**config.mk**
```make
export PLATFORM = asap7
export DESIGN_NAME = wr_base_sched
export DESIGN_NICKNAME = d
export VERILOG_FILES = /design/src/rtl/vdma_sched_pkg.sv /design/src/rtl/buf_pick_rr.sv /design/src/rtl/wr_base_sched.sv
export SDC_FILE = /design/constraint.sdc
export NUM_CORES = 1
export LEC_CHECK = 0
export ABC_AREA = 1
export BUFFER_PORTS_ARGS = -buffer_cell BUFx2_ASAP7_75t_R
export CAP_MARGIN = 20
export CORE_MARGIN = 3
export CORE_UTILIZATION = 35
export CORNER = TC
export CTS_CLUSTER_SIZE = 40
export DETAILED_ROUTE_END_ITERATION = 10
export PLACE_DENSITY = 0.66
export SLEW_MARGIN = 20
export SYNTH_ARGS = -nofsm -noshare
export SYNTH_HDL_FRONTEND = slang
export SYNTH_HIERARCHICAL = 1
export SYNTH_MINIMUM_KEEP_SIZE = 0
export SYNTH_SLANG_ARGS = --single-unit
```
**constraint.sdc**
```tcl
# times in ps, capacitances in fF
create_clock -name clk -period 641 [get_ports clk]
set_input_delay 64.1 -clock clk [delete_from_list [all_inputs] [get_ports clk]]
set_output_delay 64.1 -clock clk [all_outputs]
set_load 5 [all_outputs]
```
**src/rtl/vdma_sched_pkg.sv**
```systemverilog
// Shared types and constants for the VDMA write-side buffer scheduler.
package vdma_sched_pkg;

    localparam int unsigned NBUF = 5;

    localparam logic [NBUF-1:0] WR_PTR_RST = 5'b00001;
    // Matches the reader's reset pointer so the two sides agree out of reset.
    localparam logic [NBUF-1:0] RD_PTR_RST = 5'b00010;

    typedef enum logic [1:0] {
        ST_IDLE,
        ST_WRITE,
        ST_ADVANCE
    } sched_state_e;

    function automatic int unsigned onehot_idx(input logic [NBUF-1:0] v);
        int unsigned idx;
        idx = 0;
        for (int unsigned i = 0; i < NBUF; i++) begin
            if (v[i]) idx = i;
        end
        return idx;
    endfunction

endpackage

```
**src/rtl/buf_pick_rr.sv**
```systemverilog
// Round-robin buffer picker: first candidate strictly above the start pointer,
// wrapping from the top buffer back to buffer 0.
module buf_pick_rr
    import vdma_sched_pkg::*;
(
    input  logic [NBUF-1:0] cand,
    input  logic [NBUF-1:0] start,
    output logic [NBUF-1:0] pick,
    output logic            found
);

    logic [2*NBUF-1:0] rot_dbl;
    logic [2*NBUF-1:0] back_dbl;
    logic [NBUF-1:0]   rot;
    logic [NBUF-1:0]   sel_rot;
    int unsigned       sh;

    always_comb begin
        sh      = onehot_idx(start) + 1;
        // Rotate so the bit above start lands at position 0, encode, rotate back.
        rot_dbl = {cand, cand} >> sh;
        rot     = rot_dbl[NBUF-1:0];
        sel_rot = '0;
        found   = 1'b0;
        for (int unsigned i = 0; i < NBUF; i++) begin
            if (!found && rot[i]) begin
                sel_rot[i] = 1'b1;
                found      = 1'b1;
            end
        end
        back_dbl = {sel_rot, sel_rot} << sh;
        pick     = back_dbl[2*NBUF-1:NBUF];
    end

endmodule

```
**src/rtl/wr_base_sched.sv**
```systemverilog
// Write-side frame-buffer scheduler: picks the next write buffer on each frame
// start and publishes the most recently completed buffer to the reader.
module wr_base_sched
    import vdma_sched_pkg::*;
#(
    parameter int unsigned CNT_W = 16
) (
    input  logic             clk,
    input  logic             rst,
    input  logic             en,
    input  logic             wr_vsync,
    input  logic [NBUF-1:0]  buf_mask,
    input  logic [NBUF-1:0]  rd_lock,
    output logic [NBUF-1:0]  wr_curr_point,
    output logic [NBUF-1:0]  last_next_point,
    output logic             frame_done,
    output logic             frame_drop,
    output logic [CNT_W-1:0] frame_cnt,
    output logic [CNT_W-1:0] drop_cnt
);

    sched_state_e     state_q, state_d;
    logic             vs_q, vs_qq, rise;
    logic [NBUF-1:0]  wr_ptr_q, wr_ptr_d;
    logic [NBUF-1:0]  last_q, last_d;
    logic             done_q, done_d;
    logic             drop_q, drop_d;
    logic [CNT_W-1:0] fcnt_q, fcnt_d;
    logic [CNT_W-1:0] dcnt_q, dcnt_d;
    logic [NBUF-1:0]  cand;
    logic [NBUF-1:0]  pick;
    logic             found;

    assign rise = vs_q & ~vs_qq;
    assign cand = buf_mask & ~rd_lock & ~last_q & ~wr_ptr_q;

    buf_pick_rr u_pick (
        .cand  (cand),
        .start (wr_ptr_q),
        .pick  (pick),
        .found (found)
    );

    always_comb begin
        state_d  = state_q;
        wr_ptr_d = wr_ptr_q;
        last_d   = last_q;
        fcnt_d   = fcnt_q;
        dcnt_d   = dcnt_q;
        done_d   = 1'b0;
        drop_d   = 1'b0;
        case (state_q)
            ST_IDLE: begin
                if (rise && en) state_d = ST_WRITE;
            end
            ST_WRITE: begin
                if (!en)       state_d = ST_IDLE;
                else if (rise) state_d = ST_ADVANCE;
            end
            ST_ADVANCE: begin
                // The commit completes even if en fell during this cycle.
                state_d = en ? ST_WRITE : ST_IDLE;
                if (found) begin
                    last_d   = wr_ptr_q;
                    wr_ptr_d = pick;
                    fcnt_d   = fcnt_q + 1'b1;
                    done_d   = 1'b1;
                end else begin
                    drop_d = 1'b1;
                    if (dcnt_q != '1) dcnt_d = dcnt_q + 1'b1;
                end
            end
            default: state_d = ST_IDLE;
        endcase
    end

    always_ff @(posedge clk) begin
        if (rst) begin
            vs_q     <= 1'b0;
            vs_qq    <= 1'b0;
            state_q  <= ST_IDLE;
            wr_ptr_q <= WR_PTR_RST;
            last_q   <= RD_PTR_RST;
            fcnt_q   <= '0;
            dcnt_q   <= '0;
            done_q   <= 1'b0;
            drop_q   <= 1'b0;
        end else begin
            vs_q     <= wr_vsync;
            vs_qq    <= vs_q;
            state_q  <= state_d;
            wr_ptr_q <= wr_ptr_d;
            last_q   <= last_d;
            fcnt_q   <= fcnt_d;
            dcnt_q   <= dcnt_d;
            done_q   <= done_d;
            drop_q   <= drop_d;
        end
    end

    assign wr_curr_point   = wr_ptr_q;
    assign last_next_point = last_q;
    assign frame_done      = done_q;
    assign frame_drop      = drop_q;
    assign frame_cnt       = fcnt_q;
    assign drop_cnt        = dcnt_q;

endmodule

```
# Word-level counts from Yosys, hierarchy flattened
# Index checks and enable logic that the tools add are counted.
[totals]
ff_bits = 48
out_inout_bits = 44
elab_cells = 63
[op_classes]
addsub = 3
n_eq_ne = 5
n_shift = 2
muxes = 20
bitwise = 10
reduce_logical = 14
[ops]
columns = ["cell", "count"]
rows = [
  ["32-bit 2-to-1 mux", 3],
  ["16-bit by 1-bit adder with 16-bit output (second input constant)", 2],
  ["32-bit by 1-bit adder with 32-bit output (second input constant)", 1],
  ["10-bit by 32-bit << shifter with 10-bit output", 1],
  ["10-bit by 32-bit >> shifter with 5-bit output", 1],
  ["16-bit inequality test (second input constant)", 1],
  ["5-bit bitwise AND", 3],
  ["5-bit inverter", 3],
  ["1-bit 2-to-1 mux", 13],
  ["2-bit 2-to-1 mux", 3],
  ["2-bit case mux with 3 select lines", 1],
  ["1-bit logical AND", 5],
  ["1-bit logical NOT", 4],
  ["2-bit AND reduction", 2],
  ["3-bit inequality test (second input constant)", 1],
  ["1-bit inverter", 3],
  ["3-bit AND reduction", 1],
  ["2-bit by 1-bit == test with 1-bit output (second input constant)", 1],
  ["2-bit == test (second input constant)", 1],
  ["2-bit logical NOT", 1],
  ["2-bit inequality test (second input constant)", 1],
  ["2-bit OR reduction", 1],
  ["1-bit bitwise AND", 1],
]

# Logic depth before layout (Yosys ltp)
# Gate-level depths: netlist of the first run.
[depth]
word_depth = 21
depth_mapped = 20

# By module
# The synthesis of the first run kept the hierarchy.
[by_module_without_submodules]
columns = ["module", "instances", "cells_per_inst", "area_each_um2", "seq_area_each_um2"]
rows = [
  ["wr_base_sched", 1, 312, 37.485, 13.997],
  ["buf_pick_rr", 1, 89, 9.681, 0.000],
]

# Worst setup path after synthesis of the first run
# Ideal clock, no wire load.
[synth_path]
path_type = "register to register"
startpoint = "register wr_ptr_q[4] (netlist: wr_curr_point[4])"
endpoint = "register dcnt_q[11] (netlist: drop_cnt[11])"
setup_ps = 19.9
arrival_time_ps = 474.9
required_time_ps = 621.1
path_slack_ps = 146.1
path_stages_with_launch = 21
path_buffers = 2
period_less_slack_ps = 494.9
cell_sequence = "DFFHQNx1 INVx1 BUFx6f NOR2x2 OA21x2 BUFx12f INVx8 AOI21x1 NOR2x1 OAI21x1 NOR2x2 NAND3x2 INVx1 NAND2x1 INVx1 AND3x2 INVx8 NOR2x1 NAND2x1 AND2x2 OA21x2"
[synth_via]
elab_chain_cells = 18
elab_cells_between_ends = 20
classes_between = "add/sub (1); shift (1); mux (6); bitwise (3); reduce/logical (9)"
[synth_lines]
columns = ["element", "line", "source"]
rows = [
  ["start: declaration", "wr_base_sched.sv:24", "logic [NBUF-1:0] wr_ptr_q, wr_ptr_d;"],
  ["start signal: assignment", "wr_base_sched.sv:92", "wr_ptr_q <= wr_ptr_d;"],
  ["32-bit 2-to-1 mux or 5-bit inverter (tied branches)", "vdma_sched_pkg.sv:20, wr_base_sched.sv:35", ""],
  ["32-bit by 1-bit adder with 32-bit output or 5-bit bitwise AND (tied branches)", "buf_pick_rr.sv:19, wr_base_sched.sv:35", ""],
  ["10-bit by 32-bit >> shifter with 5-bit output (*)", "buf_pick_rr.sv:21", "rot_dbl = {cand, cand} >> sh;"],
  ["1-bit 2-to-1 mux", "buf_pick_rr.sv:26", "if (!found && rot[i]) begin"],
  ["1-bit logical NOT", "buf_pick_rr.sv:26", ""],
  ["1-bit logical AND", "buf_pick_rr.sv:26", ""],
  ["1-bit 2-to-1 mux", "buf_pick_rr.sv:26", ""],
  ["1-bit logical NOT", "buf_pick_rr.sv:26", ""],
  ["[3 not listed]", "-", ""],
  ["1-bit logical AND", "buf_pick_rr.sv:26", ""],
  ["1-bit 2-to-1 mux", "buf_pick_rr.sv:26", ""],
  ["1-bit logical NOT", "buf_pick_rr.sv:26", ""],
  ["1-bit logical AND", "buf_pick_rr.sv:26", ""],
  ["1-bit 2-to-1 mux (*)", "buf_pick_rr.sv:26", ""],
  ["net found", "wr_base_sched.sv:32", "logic found;"],
  ["1-bit inverter (no line) (*)", "-", ""],
  ["3-bit AND reduction (no line) (*)", "-", ""],
  ["end signal: assignment", "wr_base_sched.sv:95", "dcnt_q <= dcnt_d;"],
  ["end: declaration", "wr_base_sched.sv:29", "logic [CNT_W-1:0] dcnt_q, dcnt_d;"],
]
# The timed path passes the listed nets; every way through them passes the cells marked *.
# A chain may end at the register's enable or synchronous reset.

# Worst setup path after layout of the first run
# Ends and elaborated chain as after synthesis.

==> impl_metrics.toml, run 1 <==
[floorplanning]
core_um2 = 131
start_util_pct = 36.0
die_height_um = 17.6
die-area_um2 = 310
die_x_um = 17.6
ioPinCount = 58
std_cell_rows = 42

[power]
p_leak_nw = 49.5
power_switching_uw = 35.7
p_per_area_nw_per_um2 = 2800
internal-power_uw = 114
p_total_uw = 150
vdd_drop_max_mv = 0.842
switching_share_pct = 23.8
pwr-share-seq_pct = 59.1
clock_power_share_pct = 31.8
p_comb_share_pct = 9.1

[run_status]
status = "finished clean"

[setup_path]
critical_path_class = "reg2reg"
end_kind = "flop"
worstPathRequired_ps = 688
startpoint_type = "flop"
worstPathMaxFanout = 11
crit_arrival_ps = 604

[detailed_routing]
vias = 3364
wl_per_cell_um = 1.86
drcViolationCount = 0
postRouteAntennaNets = 0
drt_wl_total_um = 1010
drtIter0Drc = 59
avgViaCountPerCell = 6.21
dr.pass1.iters = 4

[clocking]
postCtsHoldBufs = 0
cts_buffers = 5
cts_setup_buffers = 0
insertion_delay_ps = 58
clock_path_buffers = 2
htree_levels = 2
clk_pin_slew_worst_paths_ps = 26
post_cts_resized = 0
tritoncts = "done"
clkSinkCount = 48
cts_root_buffer = "BUFx4"

[timing]
period_share_pct = 87.0
tns_ps = 0
relSlewSlack_pct = 60.9
fin_crit_ps = 558
worst_slew_pin_slew_ps = 125
drv_slew = 0
worst_hold_slack_ps = 24.1
grt_setup_unrepaired = "false"
hold_viol = 0
fmax_mhz = 1790
clock_skew_ps = 3.91
finalSetupViolCount = 0

[run]
maxCapViolCount = 0

[synthesis]
synth_area_um2 = 47.2
synth_top_area_cell = "DFFHQNx1"
synthAdderAreaFrac_pct = 0
synth_warnings = 33
ys_seq_elements = 48
synth_compound_area_share_pct = 24.4
ys_seq_area_share_pct = 29.7
yosysUniqueCellTypes = 29
syn_inst = 401
synth.top_cell.area_share_pct = 29.7
synth_simple_gate_area_share_pct = 34.3
syn_area_per_cell_um2 = 0.118
syn_nets = 415
synth_comb_area_leader = "simple AND/OR/NAND/NOR gates"
synth_xor_area_share_pct = 1.36
synth.area.top_cells = "DFFHQNx1, NOR2x1, AOI21x1"

[global_route]
grt_max_degree = 23
grt_overflow = 0
grt_pass1_wl_um = 1590
grtUsageTotal_pct = 3.96
first_global_vias = 3169

[final_layout]
area_growth_pct = 13.6
drive_gt1_share_pct = 29.9
fill_cells = 681
diodes = 0
multi_input_area_um2 = 28.3
regArea_um2 = 14.0
layout.nets = 471
final_area_um2 = 53.6

[place]
dp_hpwl_um = 842
port_buffers = 57
globalplace.congestion = 0.546
place_area_um2 = 52.8

[min_path]
hp-class = "in2reg"
cells by family after synthesis:
kind of cell,after synthesis
compound gates,105
simple gates,157
xor+xnor,4
flops,48
buf+inv,87
final cells by class:
class | count | share of cell area (%)
tap | 84 | 4.57
multi-input combinational | 266 | 52.9
timing repair buffer | 60 | 8.25
sequential | 48 | 26.1
inverter | 76 | 6.70
clock buffer | 8 | 1.44
state kept, by name, summed over array words and instances (netlist names):
name             flops
frame_drop           1
vs_qq                1
wr_curr_point        5
last_next_point      5
state_q              2
vs_q                 1
frame_cnt           16
drop_cnt            16
frame_done           1
cell usage after synthesis:
master / n
BUFx3: 2
AOI21x1: 33
NAND2x2: 3
AO21x2: 1
INVx8: 2
BUFx2: 5
INVx2: 4
AND2x4: 1
AND2x2: 13
OR3x1: 4
DFFHQNx1: 48
AND4x1: 8
NAND2x1: 41
NAND3x2: 2
OA211x2: 2
OA21x2: 27
AOI211x1: 1
AND3x1: 12
AND3x2: 3
XOR2x2: 4
NOR3x1: 4
AO21x1: 13
NAND3x1: 13
OAI21x1: 28
NOR2x2: 7
NOR2x1: 46
INVx1: 70
BUFx6f: 3
BUFx12f: 1
worst paths after layout:
| kind | start | end | slack, ps | cells after the start |
|---|---|---|---|---|
| hold / removal | wr_vsync | vs_q | 24 | 2 |
| hold reg to reg | vs_q | vs_qq | 54 | 1 |
| setup / recovery | wr_curr_point[4] | drop_cnt[11] | 83 | 17 |
| setup reg to reg | wr_curr_point[4] | drop_cnt[11] | 83 | 17 |
layout by cell type, fill, tap and decap left out:
cell type and n:
INVx1 70, BUFx2 59, DFFHQNx1 48, NOR2x1 46, NAND2x1 41, AOI21x1 33
OAI21x1 28, OA21x2 27, AO21x1 13, NAND3x1 13, AND2x2 13, AND3x1 12
AND4x1 8, NOR2x2 7, BUFx4 5, INVx2 4, XOR2x2 4, NOR3x1 4
OR3x1 4, AND3x2 3, NAND2x2 3, BUFx3 3, INVx8 2, NAND3x2 2
OA211x2 2, AND2x4 1, AOI211x1 1, BUFx4f 1, AO21x2 1
through the flow:
stage | std cells | worst slack [ps] | utilization (%)
floorplan | 401 | 146 | -
global placement | 534 | 102 | 40.3
detailed placement | 534 | 89.2 | 40.3
CTS | 542 | 88.0 | 40.9
global route | 542 | 61.2 | 40.9
finish | 542 | 83.2 | 40.9
critical path: stages, from the launching register on:
cell and delay [ps]:
DFFHQNx1 56, INVx1 58, NOR2x2 49, INVx1 17
BUFx3 34, OR3x1 42, NOR2x1 21, OR3x1 48
NAND3x2 28, INVx1 13, NAND2x1 19, INVx1 15
AND3x2 33, INVx8 14, NOR2x1 18, NAND2x1 27
AND2x2 26, OA21x2 21
power by group through the flow:
stage | Clock [mW] | Sequential [mW] | Combinational (mW)
finish | 0.0476 | 0.0885 | 0.0137
global route | 0.0511 | 0.0885 | 0.0144
CTS | 0.0492 | 0.0885 | 0.0138
floorplan | 0 | 0.0923 | 0.0115
detailed placement | 0 | 0.0924 | 0.0137
global placement | 0 | 0.0924 | 0.0137
metal layers:
layer | up-vias | wire length (um) | track usage [%]
M7 | - | 0 | 0
M6 | 0 | 0 | 0
M5 | 0 | 50 | 1.41
M4 | 39 | 121 | 2.41
M3 | 152 | 457 | 7.57
M2 | 1786 | 377 | 8.00
M1 | 1387 | - | -
Note: power is estimated with default switching activity, not from simulation.
==> inputs of run 2 (changes only) <==
--- a/config.mk
+++ b/config.mk
@@ -9,4 +9,6 @@
 export BUFFER_PORTS_ARGS = -buffer_cell BUFx2_ASAP7_75t_R
 export CAP_MARGIN = 20
+export CELL_PAD_IN_SITES_DETAIL_PLACEMENT = 1
+export CELL_PAD_IN_SITES_GLOBAL_PLACEMENT = 2
 export CORE_MARGIN = 3
 export CORE_UTILIZATION = 35
@@ -14,5 +16,5 @@
 export CTS_CLUSTER_SIZE = 40
 export DETAILED_ROUTE_END_ITERATION = 10
-export PLACE_DENSITY = 0.66
+export PLACE_DENSITY = 0.91
 export SLEW_MARGIN = 20
 export SYNTH_ARGS = -nofsm -noshare
==> constraint.sdc (replaced) <==
# times in ps, capacitances in fF
create_clock -name clk -period 641 [get_ports clk]
set_input_delay 32.05 -clock clk [delete_from_list [all_inputs] [get_ports clk]]
set_output_delay 32.05 -clock clk [all_outputs]
set_load 5 [all_outputs]
==> run 2 against run 1 <==
Net effect: die area did not move; hold slack lost 20 ps; sequential share of layout area is essentially flat; non-clock buffer count stayed put; clock skew rose by 0.34 ps; power up 3.3%; flip-flop and latch count is the same; critical endpoint unchanged; global-route usage increased by 0.21 points; via count fell by 1.7%; first-iteration DRC count grew 20%; largest power group unchanged.
==> impl_metrics.toml, run 2 (synthesized netlist as in run 1, its figures left out) <==
[global_route]
grtUsageTotal_pct = 4.17
grt_overflow = 0
m2_usage_pct = 7.99
grt_pass1_wl_um = 1670
grt_busiest_layer = "M3"
first_global_vias = 3405
grt_max_degree = 28
m4_usage_pct = 2.50
grtUsagem3_pct = 8.47

[clocking]
cts_buffers = 5
tritoncts = "done"
clk_pin_slew_worst_paths_ps = 28
clock_path_buffers = 2
clkSinkCount = 48
insertion_delay_ps = 59
htree_levels = 2
cts_root_buffer = "BUFx4"
cts_setup_buffers = 0

[setup_path]
worstPathMaxFanout = 11
end_kind = "flop"
startpoint_type = "flop"
r2r_start = "wr_curr_point[4]"
critical_path_class = "reg2reg"
worstPathRequired_ps = 689
crit_path_start = "wr_curr_point[4]"
crit_arrival_ps = 579

[run]
maxCapViolCount = 0

[power]
p_leak_nw = 49.6
vdd_drop_max_mv = 0.940
p_per_area_nw_per_um2 = 2880

[detailed_routing]
drt_wl_total_um = 1040
avgViaCountPerCell = 6.10
postRouteAntennaNets = 0
drtIter0Drc = 71
vias = 3306
dr.pass1.iters = 3
drcViolationCount = 0
wl_per_cell_um = 1.91

[timing]
relSlewSlack_pct = 28.0
worst_hold_slack_ps = 4.11
period_share_pct = 82.9
worst_slew_pin_slew_ps = 231
tns_ps = 0
fin_ws_ps = 109
finalSetupViolCount = 0
fin_crit_ps = 532
drv_slew = 0
grt_setup_unrepaired = "false"
clock_skew_ps = 4.25
fmax_mhz = 1880
hold_viol = 0

[final_layout]
area_growth_pct = 13.7
diodes = 0
utilization_pct = 40.9
layout.nets = 471
drive_gt1_share_pct = 29.9
final_cell_mix = "INVx1, BUFx2, DFFHQNx1"
final_common_cell = "INVx1"
fin_cells = 542

[place]
placed_cells = 533
pre_cts_slack_ps = 110
dp_hpwl_um = 857
globalplace.congestion = 0.521
port_buffers = 57

[floorplanning]
start_util_pct = 36.0
die_height_um = 17.6
die-area_um2 = 310
die_x_um = 17.6
core_um2 = 131
ioPinCount = 58
std_cell_rows = 42

[min_path]
hp-class = "in2reg"
hp-start = "en"

[run_status]
status = "finished clean"
run 2: cell types whose count changed in the layout (fill, tap and decap cells not counted):
| cell | before | now |
|---|---|---|
| BUFx10 | 0 | 1 |
| BUFx3 | 3 | 2 |
| INVx3 | 0 | 1 |
| BUFx4f | 1 | 0 |
run 2: per-stage QoR:
stage                     instance area, um^2  power, mW
after floorplan                          47.2      0.104
after global placement                   52.7      0.106
after detailed placement                 52.7      0.106
after CTS                                53.6      0.156
after global routing                     53.6      0.159
final                                    53.6      0.155
run 2: critical path: stages (launching register included):
cell      delay [ps]
DFFHQNx1          56
INVx1             57
NOR2x2            47
OA21x2            51
AOI21x1           30
OAI21x1           20
NAND2x2           21
NOR2x2            22
NAND3x2           21
INVx1             13
NAND2x1           19
INVx1             15
AND3x2            33
INVx8             14
NOR2x1            18
NAND2x1           28
AND2x2            27
OA21x2            22
run 2: repair_timing:
action	CTS	global route
setup endpoints to repair	0	0
hold buffers	1	0
endpoints found under the hold margin	1	0
resized for setup	0	0
run 2: report_power, final:
group	switching, mW	internal (mW)
combinational	0.00802	0.00582
sequential	0.000201	0.0882
clock	0.0295	0.0229
run 2: path summary, 6_finish.rpt:
check,endpoint,slack [ps],depth (start not counted)
max reg2reg,drop_cnt[11],109,17
min reg2reg,vs_qq,54,1
min,state_q[1],4,3
max,drop_cnt[11],109,17
run 2: per-layer routing:
metal	wire length, um	vias to the layer above	share of wire (%)
M1	-	1388	-
M2	380	1766	37
M3	492	108	47
M4	109	44	11
M5	53	0	5.1
M6	0	0	0
M7	0	-	0
run 2: layout make-up:
class	count	area, um^2
Clock inverter	1	0.0729
Multi-Input combinational cell	266	28.3
Inverter	76	3.59
Fill cell	872	77.4
Timing Repair Buffer	60	4.40
Clock buffer	7	0.787
Sequential cell	48	14.0
Tap cell	84	2.45
==> inputs of run 3 (changes only) <==
Settings changed: CORE_UTILIZATION 35 to 33, PLACE_DENSITY 0.91 to 0.9.
Clock period 641 ps to 480 ps, I/O delays scaled along.
==> run 3 against run 2 <==
Net effect: non-clock buffer count grew 16; via count grew 2.3%; largest cell class unchanged; critical path type unchanged; first-iteration DRC count shrank 68%; cell count grew 3.3%; register-to-register slack lost 90 ps; worst setup slack lost 90 ps; fmax grew 15%.
==> impl_metrics.toml, run 3 (synthesized netlist as in run 1, its figures left out) <==
[setup_path]
end_kind = "flop"
startpoint_type = "flop"
endpoint = "drop_cnt[11]"
crit_chain = "INVx2 -> INVx1 -> OAI21x1 -> NAND3x1 -> NAND2x1 -> NOR2x1 -> OR3x2 -> NAND3x2 -> INVx1 -> NAND2x1 -> INVx1 -> AND3x4 -> INVx8 -> NOR2x1 -> NAND2x1 -> AND2x2 -> OA21x2"
worstPathMaxFanout = 5
r2r-end = "drop_cnt[11]"
r2r_start = "wr_curr_point[1]"
critical_path_class = "reg2reg"
crit_slowest_cell = "DFFHQNx1"
max_stage_delay_ps = 60
crit_arrival_ps = 509
r2r_setup_slack_ps = 19
worstPathRequired_ps = 528
r2r_cells = 17
crit_path_start = "wr_curr_point[1]"

[floorplanning]
core_um2 = 138
die_height_um = 18.0
die-area_um2 = 322
die_x_um = 18.0
ioPinCount = 58
std_cell_rows = 43
start_util_pct = 34.2

[power]
vdd_drop_max_mv = 1.57
p_per_area_nw_per_um2 = 3620
p_total_uw = 200
p_leak_nw = 52.8

[clocking]
cts_root_buffer = "BUFx4"
clkSinkCount = 48
tritoncts = "done"
insertion_delay_ps = 59
cts_buffers = 5
clk_pin_slew_worst_paths_ps = 30
htree_levels = 2
clock_path_buffers = 2

[timing]
fmax_mhz = 2170
relSlewSlack_pct = 61.0
clock_skew_ps = 4.21
finalSetupViolCount = 0
hold_viol = 0
worst_hold_slack_ps = 9.93
worst_slew_pin_slew_ps = 125
period_share_pct = 96.0
fin_crit_ps = 461
fin_ws_ps = 19.2
drv_slew = 0

[detailed_routing]
drtIter0Drc = 23
dr.pass1.iters = 4
dr_wl_m4_um = 101
avgViaCountPerCell = 6.04
wl_per_cell_um = 1.94
postRouteAntennaNets = 0
vias = 3382
drt-m2-wl_um = 408
drt_wl_total_um = 1090
wl_m3_um = 533
drcViolationCount = 0

[global_route]
first_global_vias = 3428
grt_max_degree = 23
grtUsageTotal_pct = 4.13
grt_pass1_wl_um = 1730
grt_overflow = 0

[final_layout]
final_cell_mix = "INVx1, BUFx2, DFFHQNx1"
fill_cells = 905
final_common_cell = "INVx1"
layout.nets = 487
area_growth_pct = 17.1
drive_gt1_share_pct = 33.5
diodes = 0

[run]
maxCapViolCount = 0

[min_path]
hp-class = "in2reg"

[run_status]
status = "finished clean"

[place]
pre_cts_slack_ps = 3.26
globalplace.congestion = 0.518
dp_hpwl_um = 906
port_buffers = 57
==> run 3: worst min path at each step <==
stage | to | depth (start not counted) | start | slack (ps)
final | state_q[1] | 4 | en | 10
after global routing | state_q[1] | 4 | en | 7
after CTS | state_q[1] | 4 | en | 9
after detailed placement | vs_q | 2 | wr_vsync | 49
after global placement | vs_q | 2 | wr_vsync | 49
after floorplan | vs_q | 1 | wr_vsync | 31
==> run 3: what timing repair did <==
action | CTS | global route
endpoints found under the setup margin | 0 | 9
setup buffers | 0 | 8
gates resized for setup | 0 | 5
hold endpoints to repair | 2 | 0
hold buffers | 3 | 0
==> run 3: cell type report <==
type                            instances  area [um^2]  share of cell area (%)
Multi-Input combinational cell        266         28.5                    51.6
Sequential cell                        48         14.0                    25.3
Clock buffer                            5        0.510                   0.924
Timing Repair Buffer                   76         5.86                    10.6
Inverter                               76         3.65                    6.60
Tap cell                               86         2.51                    4.54
Clock inverter                          3        0.219                   0.396
==> run 3: per-layer routing <==
layer | up-vias | share of wire [%] | global-route usage (%)
M1 | 1419 | - | -
M2 | 1808 | 38 | 8.05
M3 | 115 | 49 | 8.49
M4 | 38 | 9.3 | 2.18
M5 | 2 | 4.0 | 1.34
M6 | 0 | 0 | 0
M7 | - | 0 | 0
==> run 3: per-stage QoR <==
stage	cell area, um^2	util, %	setup TNS (ps)	cells
floorplan	47.3	-	0	401
global placement	53.4	38.7	0	541
detailed placement	53.4	38.7	0	541
CTS	54.4	39.4	0	552
global route	55.2	40.0	-0.281	560
finish	55.2	40.0	0	560
==> run 3: critical path: cells and delay by family, from the launching register on <==
kind,cells,cell delay [ps]
compound gates,2,59
buf+inv,5,76
flops,1,60
simple gates,10,249
==> run 3: power breakdown <==
group          total [mW]  internal (mW)  switching (mW)
Clock              0.0624         0.0216          0.0407
Combinational      0.0192        0.00819          0.0109
Sequential          0.118          0.118        0.000292
Total               0.200          0.148          0.0520
